<file path="src/rtl/cpu_boot_pkg.sv">
// Shared types and constants for the CPU boot-and-run controller.
package cpu_boot_pkg;

    typedef enum logic [2:0] {
        IDLE,
        LOAD,
        INIT,
        RUN,
        DONE
    } state_t;

    typedef enum logic [1:0] {
        NONE     = 2'd0,
        HALT     = 2'd1,
        TIMEOUT  = 2'd2,
        OVERFLOW = 2'd3
    } status_t;

    // Instruction memory is byte addressed with one word per instruction.
    localparam int unsigned WORD_BYTES = 4;

endpackage

</file>
<file path="src/rtl/cpu_boot_ctrl_if.sv">
// Bundle of the program stream, memory/register preset, CPU control and status signals.
interface cpu_boot_ctrl_if #(
    parameter int unsigned ADDR_W = 32,
    parameter int unsigned DATA_W = 32,
    parameter int unsigned REG_AW = 5,
    parameter int unsigned CNT_W  = 32,
    parameter int unsigned WL_W   = 7
);
    logic              start;
    logic              load_valid;
    logic [DATA_W-1:0] load_data;
    logic              load_last;
    logic              load_ready;
    logic              imem_we;
    logic [ADDR_W-1:0] imem_addr;
    logic [DATA_W-1:0] imem_wdata;
    logic              rf_we;
    logic [REG_AW-1:0] rf_addr;
    logic [DATA_W-1:0] rf_wdata;
    logic              pc_load;
    logic [ADDR_W-1:0] pc_value;
    logic              cpu_run;
    logic [ADDR_W-1:0] pc_in;
    logic              busy;
    logic              done;
    logic [1:0]        status;
    logic [CNT_W-1:0]  cycle_count;
    logic [WL_W-1:0]   words_loaded;

    // Controller side.
    modport master (
        input  start, load_valid, load_data, load_last, pc_in,
        output load_ready, imem_we, imem_addr, imem_wdata, rf_we, rf_addr, rf_wdata,
               pc_load, pc_value, cpu_run, busy, done, status, cycle_count, words_loaded
    );

    // Environment side: program source, memories and CPU.
    modport slave (
        output start, load_valid, load_data, load_last, pc_in,
        input  load_ready, imem_we, imem_addr, imem_wdata, rf_we, rf_addr, rf_wdata,
               pc_load, pc_value, cpu_run, busy, done, status, cycle_count, words_loaded
    );

endinterface

</file>
<file path="src/rtl/cpu_run_monitor.sv">
// Run-phase watcher: saturating cycle counter, end-of-program compare and timeout compare.
module cpu_run_monitor
    import cpu_boot_pkg::*;
#(
    parameter int unsigned ADDR_W     = 32,
    parameter int unsigned CNT_W      = 32,
    parameter int unsigned MAX_CYCLES = 100000
) (
    input  logic              clk,
    input  logic              rst,
    input  logic              clear,
    input  logic              latch_end,
    input  logic [ADDR_W-1:0] end_addr_in,
    input  logic              run,
    input  logic [ADDR_W-1:0] pc_in,
    output logic [CNT_W-1:0]  cycle_count,
    output logic              halt_hit,
    output logic              timeout_hit
);
    // Timeout fires on the run cycle whose increment brings the count to MAX_CYCLES.
    localparam logic [CNT_W-1:0] LAST_CYCLE = CNT_W'(MAX_CYCLES - 1);

    logic [CNT_W-1:0]  cnt_q;
    logic [ADDR_W-1:0] end_q;

    // Counter and latched end address.
    always_ff @(posedge clk or posedge rst) begin
        if (rst) begin
            cnt_q <= '0;
            end_q <= '0;
        end else begin
            if (latch_end) begin
                end_q <= end_addr_in;
            end
            if (clear) begin
                cnt_q <= '0;
            end else if (run && (cnt_q != '1)) begin
                cnt_q <= cnt_q + CNT_W'(1);
            end
        end
    end

    assign cycle_count = cnt_q;
    assign halt_hit    = run && (pc_in == end_q);
    assign timeout_hit = run && (cnt_q >= LAST_CYCLE);

endmodule

</file>
<file path="src/rtl/cpu_boot_ctrl.sv">
// Boot-and-run controller: streams a program into instruction memory, presets one register
// and the PC, then runs the CPU until it leaves the program or the cycle limit expires.
module cpu_boot_ctrl
    import cpu_boot_pkg::*;
#(
    parameter int unsigned ADDR_W     = 32,
    parameter int unsigned DATA_W     = 32,
    parameter int unsigned DEPTH      = 64,
    parameter int unsigned BASE_ADDR  = 32'h1000,
    parameter int unsigned REG_AW     = 5,
    parameter int unsigned INIT_REG   = 3,
    parameter int unsigned INIT_VAL   = 32'h4000,
    parameter int unsigned MAX_CYCLES = 100000,
    parameter int unsigned CNT_W      = 32
) (
    input  logic            clk,
    input  logic            rst,
    cpu_boot_ctrl_if.master bus
);
    localparam int unsigned WL_W = $clog2(DEPTH + 1);

    state_t            state_q, state_d;
    status_t           status_q, status_d;
    logic [WL_W-1:0]   wl_q, wl_d;
    logic              last_q, last_d;
    logic              imem_we_q, imem_we_d;
    logic [ADDR_W-1:0] imem_addr_q, imem_addr_d;
    logic [DATA_W-1:0] imem_wdata_q, imem_wdata_d;

    logic              accept, full, clear, in_init, in_run;
    logic              halt_hit, timeout_hit;
    logic [ADDR_W-1:0] word_addr;
    logic [CNT_W-1:0]  cycle_count;

    // Address of the next word; in INIT this is the first address past the program.
    assign word_addr = ADDR_W'(BASE_ADDR) + ADDR_W'(wl_q) * ADDR_W'(WORD_BYTES);
    assign full      = (wl_q == WL_W'(DEPTH));
    // last_q closes the stream so the final write drains before INIT.
    assign accept    = (state_q == LOAD) && !last_q && bus.load_valid;
    assign clear     = (state_q == IDLE) || ((state_q == DONE) && bus.start);
    assign in_init   = (state_q == INIT);
    assign in_run    = (state_q == RUN);

    // State and load datapath registers.
    always_ff @(posedge clk or posedge rst) begin
        if (rst) begin
            state_q      <= IDLE;
            status_q     <= NONE;
            wl_q         <= '0;
            last_q       <= 1'b0;
            imem_we_q    <= 1'b0;
            imem_addr_q  <= '0;
            imem_wdata_q <= '0;
        end else begin
            state_q      <= state_d;
            status_q     <= status_d;
            wl_q         <= wl_d;
            last_q       <= last_d;
            imem_we_q    <= imem_we_d;
            imem_addr_q  <= imem_addr_d;
            imem_wdata_q <= imem_wdata_d;
        end
    end

    // Next-state, status and load-write decisions.
    always_comb begin
        state_d      = state_q;
        status_d     = status_q;
        wl_d         = wl_q;
        last_d       = last_q;
        imem_we_d    = 1'b0;
        imem_addr_d  = imem_addr_q;
        imem_wdata_d = imem_wdata_q;
        if (clear) begin
            status_d = NONE;
            wl_d     = '0;
            last_d   = 1'b0;
        end
        case (state_q)
            IDLE: begin
                if (bus.start) state_d = LOAD;
            end
            LOAD: begin
                if (last_q) begin
                    state_d = INIT;
                end else if (accept) begin
                    if (full) begin
                        status_d = OVERFLOW;
                        state_d  = DONE;
                    end else begin
                        imem_we_d    = 1'b1;
                        imem_addr_d  = word_addr;
                        imem_wdata_d = bus.load_data;
                        wl_d         = wl_q + WL_W'(1);
                        last_d       = bus.load_last;
                    end
                end
            end
            INIT: state_d = RUN;
            RUN: begin
                if (halt_hit) begin
                    status_d = HALT;
                    state_d  = DONE;
                end else if (timeout_hit) begin
                    status_d = TIMEOUT;
                    state_d  = DONE;
                end
            end
            DONE: begin
                if (bus.start) state_d = LOAD;
            end
            default: state_d = IDLE;
        endcase
    end

    cpu_run_monitor #(
        .ADDR_W     (ADDR_W),
        .CNT_W      (CNT_W),
        .MAX_CYCLES (MAX_CYCLES)
    ) u_run_monitor (
        .clk         (clk),
        .rst         (rst),
        .clear       (clear),
        .latch_end   (in_init),
        .end_addr_in (word_addr),
        .run         (in_run),
        .pc_in       (bus.pc_in),
        .cycle_count (cycle_count),
        .halt_hit    (halt_hit),
        .timeout_hit (timeout_hit)
    );

    assign bus.load_ready   = (state_q == LOAD) && !last_q;
    assign bus.imem_we      = imem_we_q;
    assign bus.imem_addr    = imem_addr_q;
    assign bus.imem_wdata   = imem_wdata_q;
    // Preset values are gated so every output reads zero outside INIT.
    assign bus.rf_we        = in_init;
    assign bus.rf_addr      = in_init ? REG_AW'(INIT_REG) : '0;
    assign bus.rf_wdata     = in_init ? DATA_W'(INIT_VAL) : '0;
    assign bus.pc_load      = in_init;
    assign bus.pc_value     = in_init ? ADDR_W'(BASE_ADDR) : '0;
    assign bus.cpu_run      = in_run;
    assign bus.busy         = (state_q == LOAD) || in_init || in_run;
    assign bus.done         = (state_q == DONE);
    assign bus.status       = status_q;
    assign bus.cycle_count  = cycle_count;
    assign bus.words_loaded = wl_q;

endmodule

</file>
<file path="src/flat_wrapper.sv">
// flat-port wrapper written by rule: the top's interface ports become plain ports
module cpu_boot_ctrl_flat import cpu_boot_pkg::*;
#(
    parameter int unsigned ADDR_W     = 32,
    parameter int unsigned DATA_W     = 32,
    parameter int unsigned DEPTH      = 64,
    parameter int unsigned BASE_ADDR  = 32'h1000,
    parameter int unsigned REG_AW     = 5,
    parameter int unsigned INIT_REG   = 3,
    parameter int unsigned INIT_VAL   = 32'h4000,
    parameter int unsigned MAX_CYCLES = 100000,
    parameter int unsigned CNT_W      = 32
)
  (clk, rst, bus_start, bus_load_valid, bus_load_data, bus_load_last, bus_pc_in, bus_load_ready, bus_imem_we, bus_imem_addr, bus_imem_wdata, bus_rf_we, bus_rf_addr, bus_rf_wdata, bus_pc_load, bus_pc_value, bus_cpu_run, bus_busy, bus_done, bus_status, bus_cycle_count, bus_words_loaded);
  cpu_boot_ctrl_if #(.ADDR_W(ADDR_W), .DATA_W(DATA_W), .REG_AW(REG_AW), .CNT_W(CNT_W), .WL_W(7)) bus_i ();
  input  logic clk;
  input  logic rst;
  input wire logic [$bits(bus_i.start)-1:0] bus_start;
  input wire logic [$bits(bus_i.load_valid)-1:0] bus_load_valid;
  input wire logic [$bits(bus_i.load_data)-1:0] bus_load_data;
  input wire logic [$bits(bus_i.load_last)-1:0] bus_load_last;
  input wire logic [$bits(bus_i.pc_in)-1:0] bus_pc_in;
  output wire logic [$bits(bus_i.load_ready)-1:0] bus_load_ready;
  output wire logic [$bits(bus_i.imem_we)-1:0] bus_imem_we;
  output wire logic [$bits(bus_i.imem_addr)-1:0] bus_imem_addr;
  output wire logic [$bits(bus_i.imem_wdata)-1:0] bus_imem_wdata;
  output wire logic [$bits(bus_i.rf_we)-1:0] bus_rf_we;
  output wire logic [$bits(bus_i.rf_addr)-1:0] bus_rf_addr;
  output wire logic [$bits(bus_i.rf_wdata)-1:0] bus_rf_wdata;
  output wire logic [$bits(bus_i.pc_load)-1:0] bus_pc_load;
  output wire logic [$bits(bus_i.pc_value)-1:0] bus_pc_value;
  output wire logic [$bits(bus_i.cpu_run)-1:0] bus_cpu_run;
  output wire logic [$bits(bus_i.busy)-1:0] bus_busy;
  output wire logic [$bits(bus_i.done)-1:0] bus_done;
  output wire logic [$bits(bus_i.status)-1:0] bus_status;
  output wire logic [$bits(bus_i.cycle_count)-1:0] bus_cycle_count;
  output wire logic [$bits(bus_i.words_loaded)-1:0] bus_words_loaded;
  assign bus_i.start = bus_start;
  assign bus_i.load_valid = bus_load_valid;
  assign bus_i.load_data = bus_load_data;
  assign bus_i.load_last = bus_load_last;
  assign bus_i.pc_in = bus_pc_in;
  assign bus_load_ready = bus_i.load_ready;
  assign bus_imem_we = bus_i.imem_we;
  assign bus_imem_addr = bus_i.imem_addr;
  assign bus_imem_wdata = bus_i.imem_wdata;
  assign bus_rf_we = bus_i.rf_we;
  assign bus_rf_addr = bus_i.rf_addr;
  assign bus_rf_wdata = bus_i.rf_wdata;
  assign bus_pc_load = bus_i.pc_load;
  assign bus_pc_value = bus_i.pc_value;
  assign bus_cpu_run = bus_i.cpu_run;
  assign bus_busy = bus_i.busy;
  assign bus_done = bus_i.done;
  assign bus_status = bus_i.status;
  assign bus_cycle_count = bus_i.cycle_count;
  assign bus_words_loaded = bus_i.words_loaded;
  cpu_boot_ctrl #(.ADDR_W(ADDR_W), .DATA_W(DATA_W), .DEPTH(DEPTH), .BASE_ADDR(BASE_ADDR), .REG_AW(REG_AW), .INIT_REG(INIT_REG), .INIT_VAL(INIT_VAL), .MAX_CYCLES(MAX_CYCLES), .CNT_W(CNT_W)) u_core (.clk(clk), .rst(rst), .bus(bus_i));
endmodule
</file>
<file path="config.mk">
export PLATFORM = ihp-sg13g2
export DESIGN_NAME = cpu_boot_ctrl_flat
export DESIGN_NICKNAME = d
export VERILOG_FILES = /design/src/rtl/cpu_boot_pkg.sv /design/src/rtl/cpu_boot_ctrl_if.sv /design/src/rtl/cpu_run_monitor.sv /design/src/rtl/cpu_boot_ctrl.sv /design/src/flat_wrapper.sv
export SDC_FILE = /design/constraint.sdc
export NUM_CORES = 1
export LEC_CHECK = 0
export ABC_AREA = 0
export BUFFER_PORTS_ARGS = -buffer_cell sg13g2_buf_2
export CAP_MARGIN = 40
export CORE_ASPECT_RATIO = 0.5
export CORE_MARGIN = 35
export CORE_UTILIZATION = 24
export DETAILED_ROUTE_END_ITERATION = 6
export HOLD_SLACK_MARGIN = 0.12
export PLACE_DENSITY = 0.5
export SETUP_SLACK_MARGIN = 0.15
export SLEW_MARGIN = 20
export SYNTH_ARGS = -nofsm -noshare
export SYNTH_HDL_FRONTEND = slang
export SYNTH_SLANG_ARGS = --single-unit
</file>
<file path="constraint.sdc">
create_clock -name clk -period 3.7 [get_ports clk]
set_clock_uncertainty 0.15 [all_clocks]
set_input_delay 0.74 -clock clk [delete_from_list [all_inputs] [get_ports clk]]
set_output_delay 0.74 -clock clk [all_outputs]
set_load 0.01 [all_outputs]
</file>
==> results of run 1 <==
## per-stage QoR
step | cells | cell area (um2) | hold WS (ps) | setup slack, ps
3_5_place_dp | 706 | 10600 | 125 | 1470
3_3_place_gp | 706 | 10600 | 134 | 1520
4_1_cts | 725 | 11300 | 133 | 1400
6_report | 725 | 11300 | 129 | 1470
5_1_grt | 725 | 11300 | 161 | 1300
2_1_floorplan | 635 | 9830 | 139 | 981
## cells by family after synthesis
group	count (synthesis)	share of synthesized area, %
flip-flops	94	50.1
XOR/XNOR	15	2.37
multiplexers	54	10.7
AND/OR/NAND/NOR	171	17.9
AO/OA/AOI/OAI	60	6.57
buffers and inverters	152	12.3
other	1	0.0790
## cell type report
type,count,area share (%)
inverter,27,1.31
timing repair buffer,196,15.1
tie,89,5.70
clock inverter,2,0.0961
sequential,94,40.7
clock buffer,17,6.62
multi-input combinational,300,30.5
## worst reg2reg max path: cells and delay by family, from the launching register on
kind,cells,stage delay [ps]
simple gates,3,1140
compound gates,2,440
flops,1,250
## cell usage in the layout, fill, tap and decap left out, types with 5 or more instances in the layout
cell	netlist	routed
nand2b_1	6	6
nand3_1	20	20
nor4_1	12	12
a21oi_1	15	15
nor2_1	29	29
buf_1	116	36
tielo	1	89
buf_16	0	16
dfrbpq_1	94	94
inv_1	26	28
a22oi_1	7	7
or2_1	5	5
and3_1	5	5
nand4_1	15	15
xnor2_1	6	6
and2_1	20	20
nand2_1	14	14
or4_1	7	7
buf_2	4	160
xor2_1	9	9
a21o_1	10	10
mux2_1	54	54
o21ai_1	26	26
nor3_1	22	22
or3_1	7	7
## per-layer routing
metal   routed length, um  track usage [%]
Metal4                 79                0
Metal2              17100             13.0
Metal5                  0                0
Metal3               9730             6.50
## registers in the layout, summed over array words and instances, names as in the netlist
signal / count
u_core.state_q: 3
u_core.bus.imem_we: 1
u_core.bus.imem_wdata: 32
u_core.last_q: 1
u_core.bus.status: 2
u_core.u_run_monitor.end_q: 8
u_core.bus.imem_addr: 8
u_core.bus.words_loaded: 7
u_core.u_run_monitor.cycle_count: 32
## power groups by stage
stage | clock network [uW] | registers (uW) | logic [uW]
finish | 968 | 1800 | 831
global route | 1020 | 1830 | 925
CTS | 990 | 1810 | 852
detailed placement | 0 | 1820 | 847
global placement | 0 | 1820 | 846
floorplan | 0 | 1830 | 496
## worst max path at each step
stage	slack, ps	to	depth (start not counted)	startpoint
final	1470	bus_rf_addr[0]	4	u_core.state_q[1]
after global routing	1300	bus_pc_value[12]	4	u_core.state_q[1]
after CTS	1400	bus_pc_value[12]	4	u_core.state_q[1]
after detailed placement	1470	u_core.bus.imem_wdata[18]	7	bus_load_valid
after global placement	1520	u_core.bus.imem_wdata[25]	7	bus_load_valid
after floorplan	980	u_core.bus.imem_addr[12]	1	rst
==> flow_summary.rst, run 1 <==
.. list-table::
   :header-rows: 1

   * - Metric
     - Value
   * - Hold buffers post-CTS
     - 0
   * - CP top delay family
     - simple AND/OR/NAND/NOR gates
   * - I/O pin count
     - 250
   * - Well Taps
     - 0
   * - Slew headroom
     - between 80% and 90%
   * - Multi-input gate area
     - between 3000 and 4000 um2
   * - Setup fix buffers added after clock tree synthesis
     - 0
   * - Cell with the most instances after synthesis
     - buf_1
   * - Mapped Cells
     - 547
   * - Total leakage power
     - ~1.6 uW
   * - Commonest cells post-synth
     - buf_1, dfrbpq_1, mux2_1
   * - Initial antenna violation count
     - 0
   * - Reg2Reg Capture Point
     - u_core.u_run_monitor.cycle_count[1]
   * - Horizontal extent of the die
     - ~350 um
   * - Cell type with the largest total area after synthesis
     - dfrbpq_1
   * - Cells on Worst Hold Path
     - 1
   * - Warning count from the yosys run
     - 1
   * - Part of the total power dissipated in sequential elements
     - between 50% and 60%
   * - Number of unique standard cell types used by synthesis
     - 34
   * - Remaining antenna violation count after routing
     - 0
   * - Site row count
     - 35
   * - Share of the clock period used by the worst path after layout
     - between 60% and 70%
   * - Violations in the final reports
     - max-fanout violations
   * - Average instance area after synthesis
     - 16.8 um2
   * - Routability Congestion
     - approximately 0.56
   * - Critical register-to-register path startpoint
     - u_core.u_run_monitor.cycle_count[1]
   * - Clock network latency to the later pin of the worst-skew pair
     - approximately 290 ps
   * - DRC viols
     - 0
   * - Min-Delay Startpoint
     - u_core.bus.imem_addr[12]
   * - Die height
     - 208 um
   * - Dominant register cell in the synthesized netlist
     - dfrbpq_1
   * - Biggest cell delay along the critical path
     - 300 ps
   * - Vias per std cell
     - 5.49
   * - Initial cell density of the core
     - 25.1%
   * - Register cell area after layout
     - ~4600 um2
   * - Number of buffer cells added on primary ports
     - between 150 and 200
   * - CTS root buffer
     - buf_8
   * - Largest net degree at the start of global routing
     - 17
   * - Combinational Power Share
     - 23.1%
   * - Critical Path Source Type
     - flip-flop
   * - Final max-slew violation count
     - 0
   * - Highest-delay cell along the critical path
     - nor2_1
   * - Clock tree from TritonCTS
     - done
   * - List of cells traversed by the critical path
     - nand2b_1, nor2_1, buf_1, buf_2
   * - Netlist Area Pre-Place
     - 9190 um2
   * - Number of synthesized register bits
     - 94
   * - Unrepaired setup endpoints after global routing
     - false
   * - Number of filler cells placed in the layout
     - 2430
   * - Endpoint type of the worst setup path
     - output pin
   * - Via count of the first global-routing pass
     - ~4.3k
   * - Share of synthesized area occupied by flip-flops and latches
     - roughly half
   * - Clock edge transition at the registers on the reported setup and hold paths
     - approximately 30 ps
   * - Signed area change from the synthesized netlist to the final layout
     - 23.2%
   * - CP Class
     - reg -> out
   * - Path category of the worst min-delay check
     - reg -> reg
   * - Fraction of final layout cells sized beyond drive strength 1
     - between 20% and 30%
   * - Die footprint
     - approximately 72000 um2
   * - Number of antenna cells inserted
     - 0
   * - Pwr Density
     - ~320 nW/um2
   * - Minimum period implied by the final worst setup slack
     - ~2200 ps
   * - All-Layer GR Usage
     - under 10%
   * - Setup TNS
     - 0 ps
   * - Share of Yosys cell area claimed by the top area cell type
     - about 50%
   * - Aggregate routed wire length
     - approximately 27000 um
   * - Net Sw Power
     - 866 uW
   * - Number of gates given a new drive strength after cts
     - 0
   * - Outcome
     - finished with violations
   * - Pint
     - 2730 uW
   * - WL/cell
     - 37.2 um
   * - Clock network fraction of total power
     - 26.9%
   * - First-pass GRT wire length
     - around 37000 um
   * - Total power draw
     - ~3600 uW
   * - Core footprint
     - roughly 37000 um2
   * - Critical path buffer and inverter count
     - 2
   * - Endpoints failing hold
     - 0
   * - Max FO, Critical Path
     - 8
   * - Vias
     - between 3k and 4k
   * - Maxcap violations
     - 0
   * - Switching share of power
     - approximately a quarter
   * - Clock buffer count from CTS
     - 17
   * - Biggest area contributors in the synthesized netlist
     - dfrbpq_1, mux2_1, buf_1
   * - Highest achievable clock rate
     - 449 MHz
   * - Worst Tran Pin Value
     - 399 ps
   * - Post-layout utilization of the core
     - a little under a third
   * - Worst endpoint required time
     - ~2800 ps
   * - Flop-to-flop setup slack
     - 1600 ps
   * - Maximum vdd ir drop
     - around 3.1 mV
   * - Number of detailed-route iterations in the first pass
     - 4
   * - Clock Tree Buf Depth
     - 2
   * - Final global-route overflow total
     - 0
   * - Pins over their fanout limit
     - 1
   * - Iteration-0 DRC count of the detailed router
     - ~230
   * - Endpoint of the worst hold-timing path
     - u_core.bus.imem_addr[12]
   * - Maximum level of the CTS H-tree
     - 4
   * - Sinks on Clock Net
     - 94
   * - FF-to-FF path depth
     - 5
   * - Post-detailed-placement half-perimeter wirelength
     - between 20000 and 25000 um
   * - Final net count
     - between 700 and 800
   * - Arrival time at the worst endpoint
     - between 1000 and 1500 ps
   * - Setup-violating endpoint count in the final report
     - 0
Power figures use the tool's default switching activity.
==> inputs of run 2 (changes only) <==
Settings changed: PLACE_DENSITY 0.5 to 0.52.
Clock period 3.7 ns to 1.9 ns, I/O delays scaled along.
==> flow_summary.rst, run 2 (synthesized netlist as in run 1, its figures left out) <==
.. list-table::
   :header-rows: 1

   * - Metric
     - Value
   * - Largest net degree at the start of global routing
     - 17 (unchanged)
   * - Clock buffer count from CTS
     - 17 (unchanged)
   * - Pins over their fanout limit
     - 1 (unchanged)
   * - Horizontal extent of the die
     - 347 um (unchanged)
   * - Clock Tree Buf Depth
     - 2 (unchanged)
   * - Most common cell after layout, fill and taps aside
     - buf_2
   * - Critical Path Source Type
     - flip-flop
   * - Highest achievable clock rate
     - 616 MHz
   * - Worst Tran Pin Value
     - 339 ps (-60.0 ps)
   * - WL/cell
     - 34.9 um (-6.0%)
   * - Endpoint type of the worst setup path
     - flip-flop
   * - Setup TNS
     - 0 ps (unchanged)
   * - Placed instance count
     - 723 (+2.4%)
   * - All-Layer GR Usage
     - 4.72% (+0.040 points)
   * - Clock tree from TritonCTS
     - done
   * - Maxcap violations
     - 0 (unchanged)
   * - Via count of the first global-routing pass
     - 4476 (+4.9%)
   * - Unrepaired setup endpoints after global routing
     - true
   * - Core footprint
     - 36600 um2 (unchanged)
   * - Pwr Density
     - 588 nW/um2 (+85%)
   * - Clock network latency to the later pin of the worst-skew pair
     - 300 ps (about the same)
   * - Routability Congestion
     - 0.543 (-2.4%)
   * - DRT Metal2 WL
     - 17600 um (+2.5%)
   * - Vias per std cell
     - 5.41 (-1.6%)
   * - Signed area change from the synthesized netlist to the final layout
     - 31.3%
   * - Commonest cells after routing, fill and taps aside
     - buf_2, dfrbpq_1, tielo, mux2_1, buf_1
   * - Endpoints failing hold
     - 0 (unchanged)
   * - Path category of the worst min-delay check
     - reg -> reg
   * - CP Class
     - reg -> reg
   * - Minimum period implied by the final worst setup slack
     - between 1500 and 2000 ps
   * - Arrival time at the worst endpoint
     - 1650 ps (+310 ps)
   * - Wire length on Metal3
     - 9400 um (-3.3%)
   * - Final net count
     - 848 (+6.8%)
   * - Fraction of final layout cells sized beyond drive strength 1
     - 24.8% (-0.19 points)
   * - CTS root buffer
     - buf_8
   * - CP top delay family
     - simple AND/OR/NAND/NOR gates
   * - Setup-violating endpoint count in the final report
     - 0 (unchanged)
   * - First-pass GRT wire length
     - 37200 um (+1.2%)
   * - Well Taps
     - 0 (unchanged)
   * - Number of detailed-route iterations in the first pass
     - 4 (unchanged)
   * - Remaining antenna violation count after routing
     - 0 (unchanged)
   * - Initial cell density of the core
     - 25.1% (unchanged)
   * - Clock edge transition at the registers on the reported setup and hold paths
     - 30 ps (about the same)
   * - Sinks on Clock Net
     - 94 (unchanged)
   * - Maximum vdd ir drop
     - 8.27 mV (+170%)
   * - I/O pin count
     - 250 (unchanged)
   * - Final max-slew violation count
     - 0 (unchanged)
   * - List of cells traversed by the critical path
     - nor2b_1, and3_1, nand2_1, inv_2, buf_1, mux2_1
   * - Critical path buffer and inverter count
     - 2 (unchanged)
   * - Post-detailed-placement half-perimeter wirelength
     - 22900 um (+0.47%)
   * - Initial antenna violation count
     - 0 (unchanged)
   * - Aggregate routed wire length
     - 27200 um (+0.95%)
   * - WL Metal4
     - 231 um (+190%)
   * - Slew headroom
     - 86.5% (+2.4 points)
   * - Final global-route overflow total
     - 0 (unchanged)
   * - Number of antenna cells inserted
     - 0 (unchanged)
   * - Die footprint
     - 72200 um2 (unchanged)
   * - Maximum level of the CTS H-tree
     - 4 (unchanged)
   * - Vias
     - 4211 (+5.8%)
   * - Max FO, Critical Path
     - 8 (unchanged)
   * - Total leakage power
     - 1.61 uW (-1.9%)
   * - Total non-filler cell area in the finished layout
     - 12100 um2 (+6.5%)
   * - Violations in the final reports
     - max-fanout violations
   * - DRC viols
     - 0 (unchanged)
   * - Die height
     - 208 um (unchanged)
   * - Number of buffer cells added on primary ports
     - 160 (unchanged)
   * - Worst endpoint required time
     - 1930 ps (-880 ps)
   * - Site row count
     - 35 (unchanged)
   * - Placed standard-cell area
     - 10700 um2 (+1.4%)
   * - Final Instance Count excl. Fillers
     - 779 (+7.4%)
   * - Biggest cell delay along the critical path
     - 240 ps (-60 ps)
   * - Iteration-0 DRC count of the detailed router
     - 163 (-28%)
   * - Share of the clock period used by the worst path after layout
     - between 80% and 90%
   * - Highest-delay cell along the critical path
     - dfrbpq_1
   * - Outcome
     - finished with violations
==> run 2: cell count changes in the layout (fill, tap and decap cells not counted) <==
cell,previous run,this run
buf_8,1,2
nor2_2,0,1
nor2_1,29,28
inv_1,28,27
buf_1,36,47
buf_2,160,167
buf_4,0,2
dlygate4sd3_1,0,33
inv_2,1,2
==> run 2: what timing repair did <==
| item | CTS | global route |
|---|---|---|
| hold buffers | 33 | 0 |
| hold endpoints to repair | 33 | 0 |
| endpoints found under the setup margin | 0 | 45 |
| setup buffers | 0 | 4 |
| resized for setup | 0 | 3 |
==> run 2: layout make-up <==
type / count / area [um2]
multi-input cells: 300 / 3450
repair buffers: 250 / 2450
clock buffers: 17 / 749
fillers: 2381 / 24500
clock inverters: 2 / 10.9
inverters: 27 / 151
flip-flops and latches: 94 / 4600
tie cells: 89 / 646
==> run 2: metal layers <==
layer,vias to the layer above,share of wire (%),GRT usage (%)
Metal5,-,0,0
Metal4,0,0.85,0
Metal3,61,35,6.24
Metal2,1911,65,13.5
Metal1,2239,-,-
==> run 2: stage by stage <==
step	setup slack, ps	hold slack [ps]	util (%)	power (uW)
3_5_place_dp	212	125	29.3	5220
3_3_place_gp	246	128	29.3	5210
2_1_floorplan	291	139	-	4520
4_1_cts	181	126	32.8	7160
5_1_grt	147	130	33.0	7410
6_report	278	128	33.0	7090
==> run 2: worst paths after layout <==
| check | from | endpoint | slack, ps | cells after the start |
|---|---|---|---|---|
| max | u_core.state_q[0] | u_core.bus.imem_wdata[15] | 280 | 6 |
| min | u_core.bus.imem_addr[12] | u_core.bus.imem_addr[12] | 130 | 1 |
| max reg2reg | u_core.state_q[0] | u_core.bus.imem_wdata[15] | 280 | 6 |
| min reg2reg | u_core.bus.imem_addr[12] | u_core.bus.imem_addr[12] | 130 | 1 |
| max in group asynchronous | rst | u_core.state_q[1] | 880 | 4 |
| min in group asynchronous | rst | u_core.bus.imem_wdata[27] | 340 | 3 |
==> run 2: power breakdown <==
part | switching [uW] | internal (uW) | total [uW]
clock network | 606 | 1260 | 1870
logic | 912 | 811 | 1720
registers | 180 | 3320 | 3500
total | 1700 | 5390 | 7090
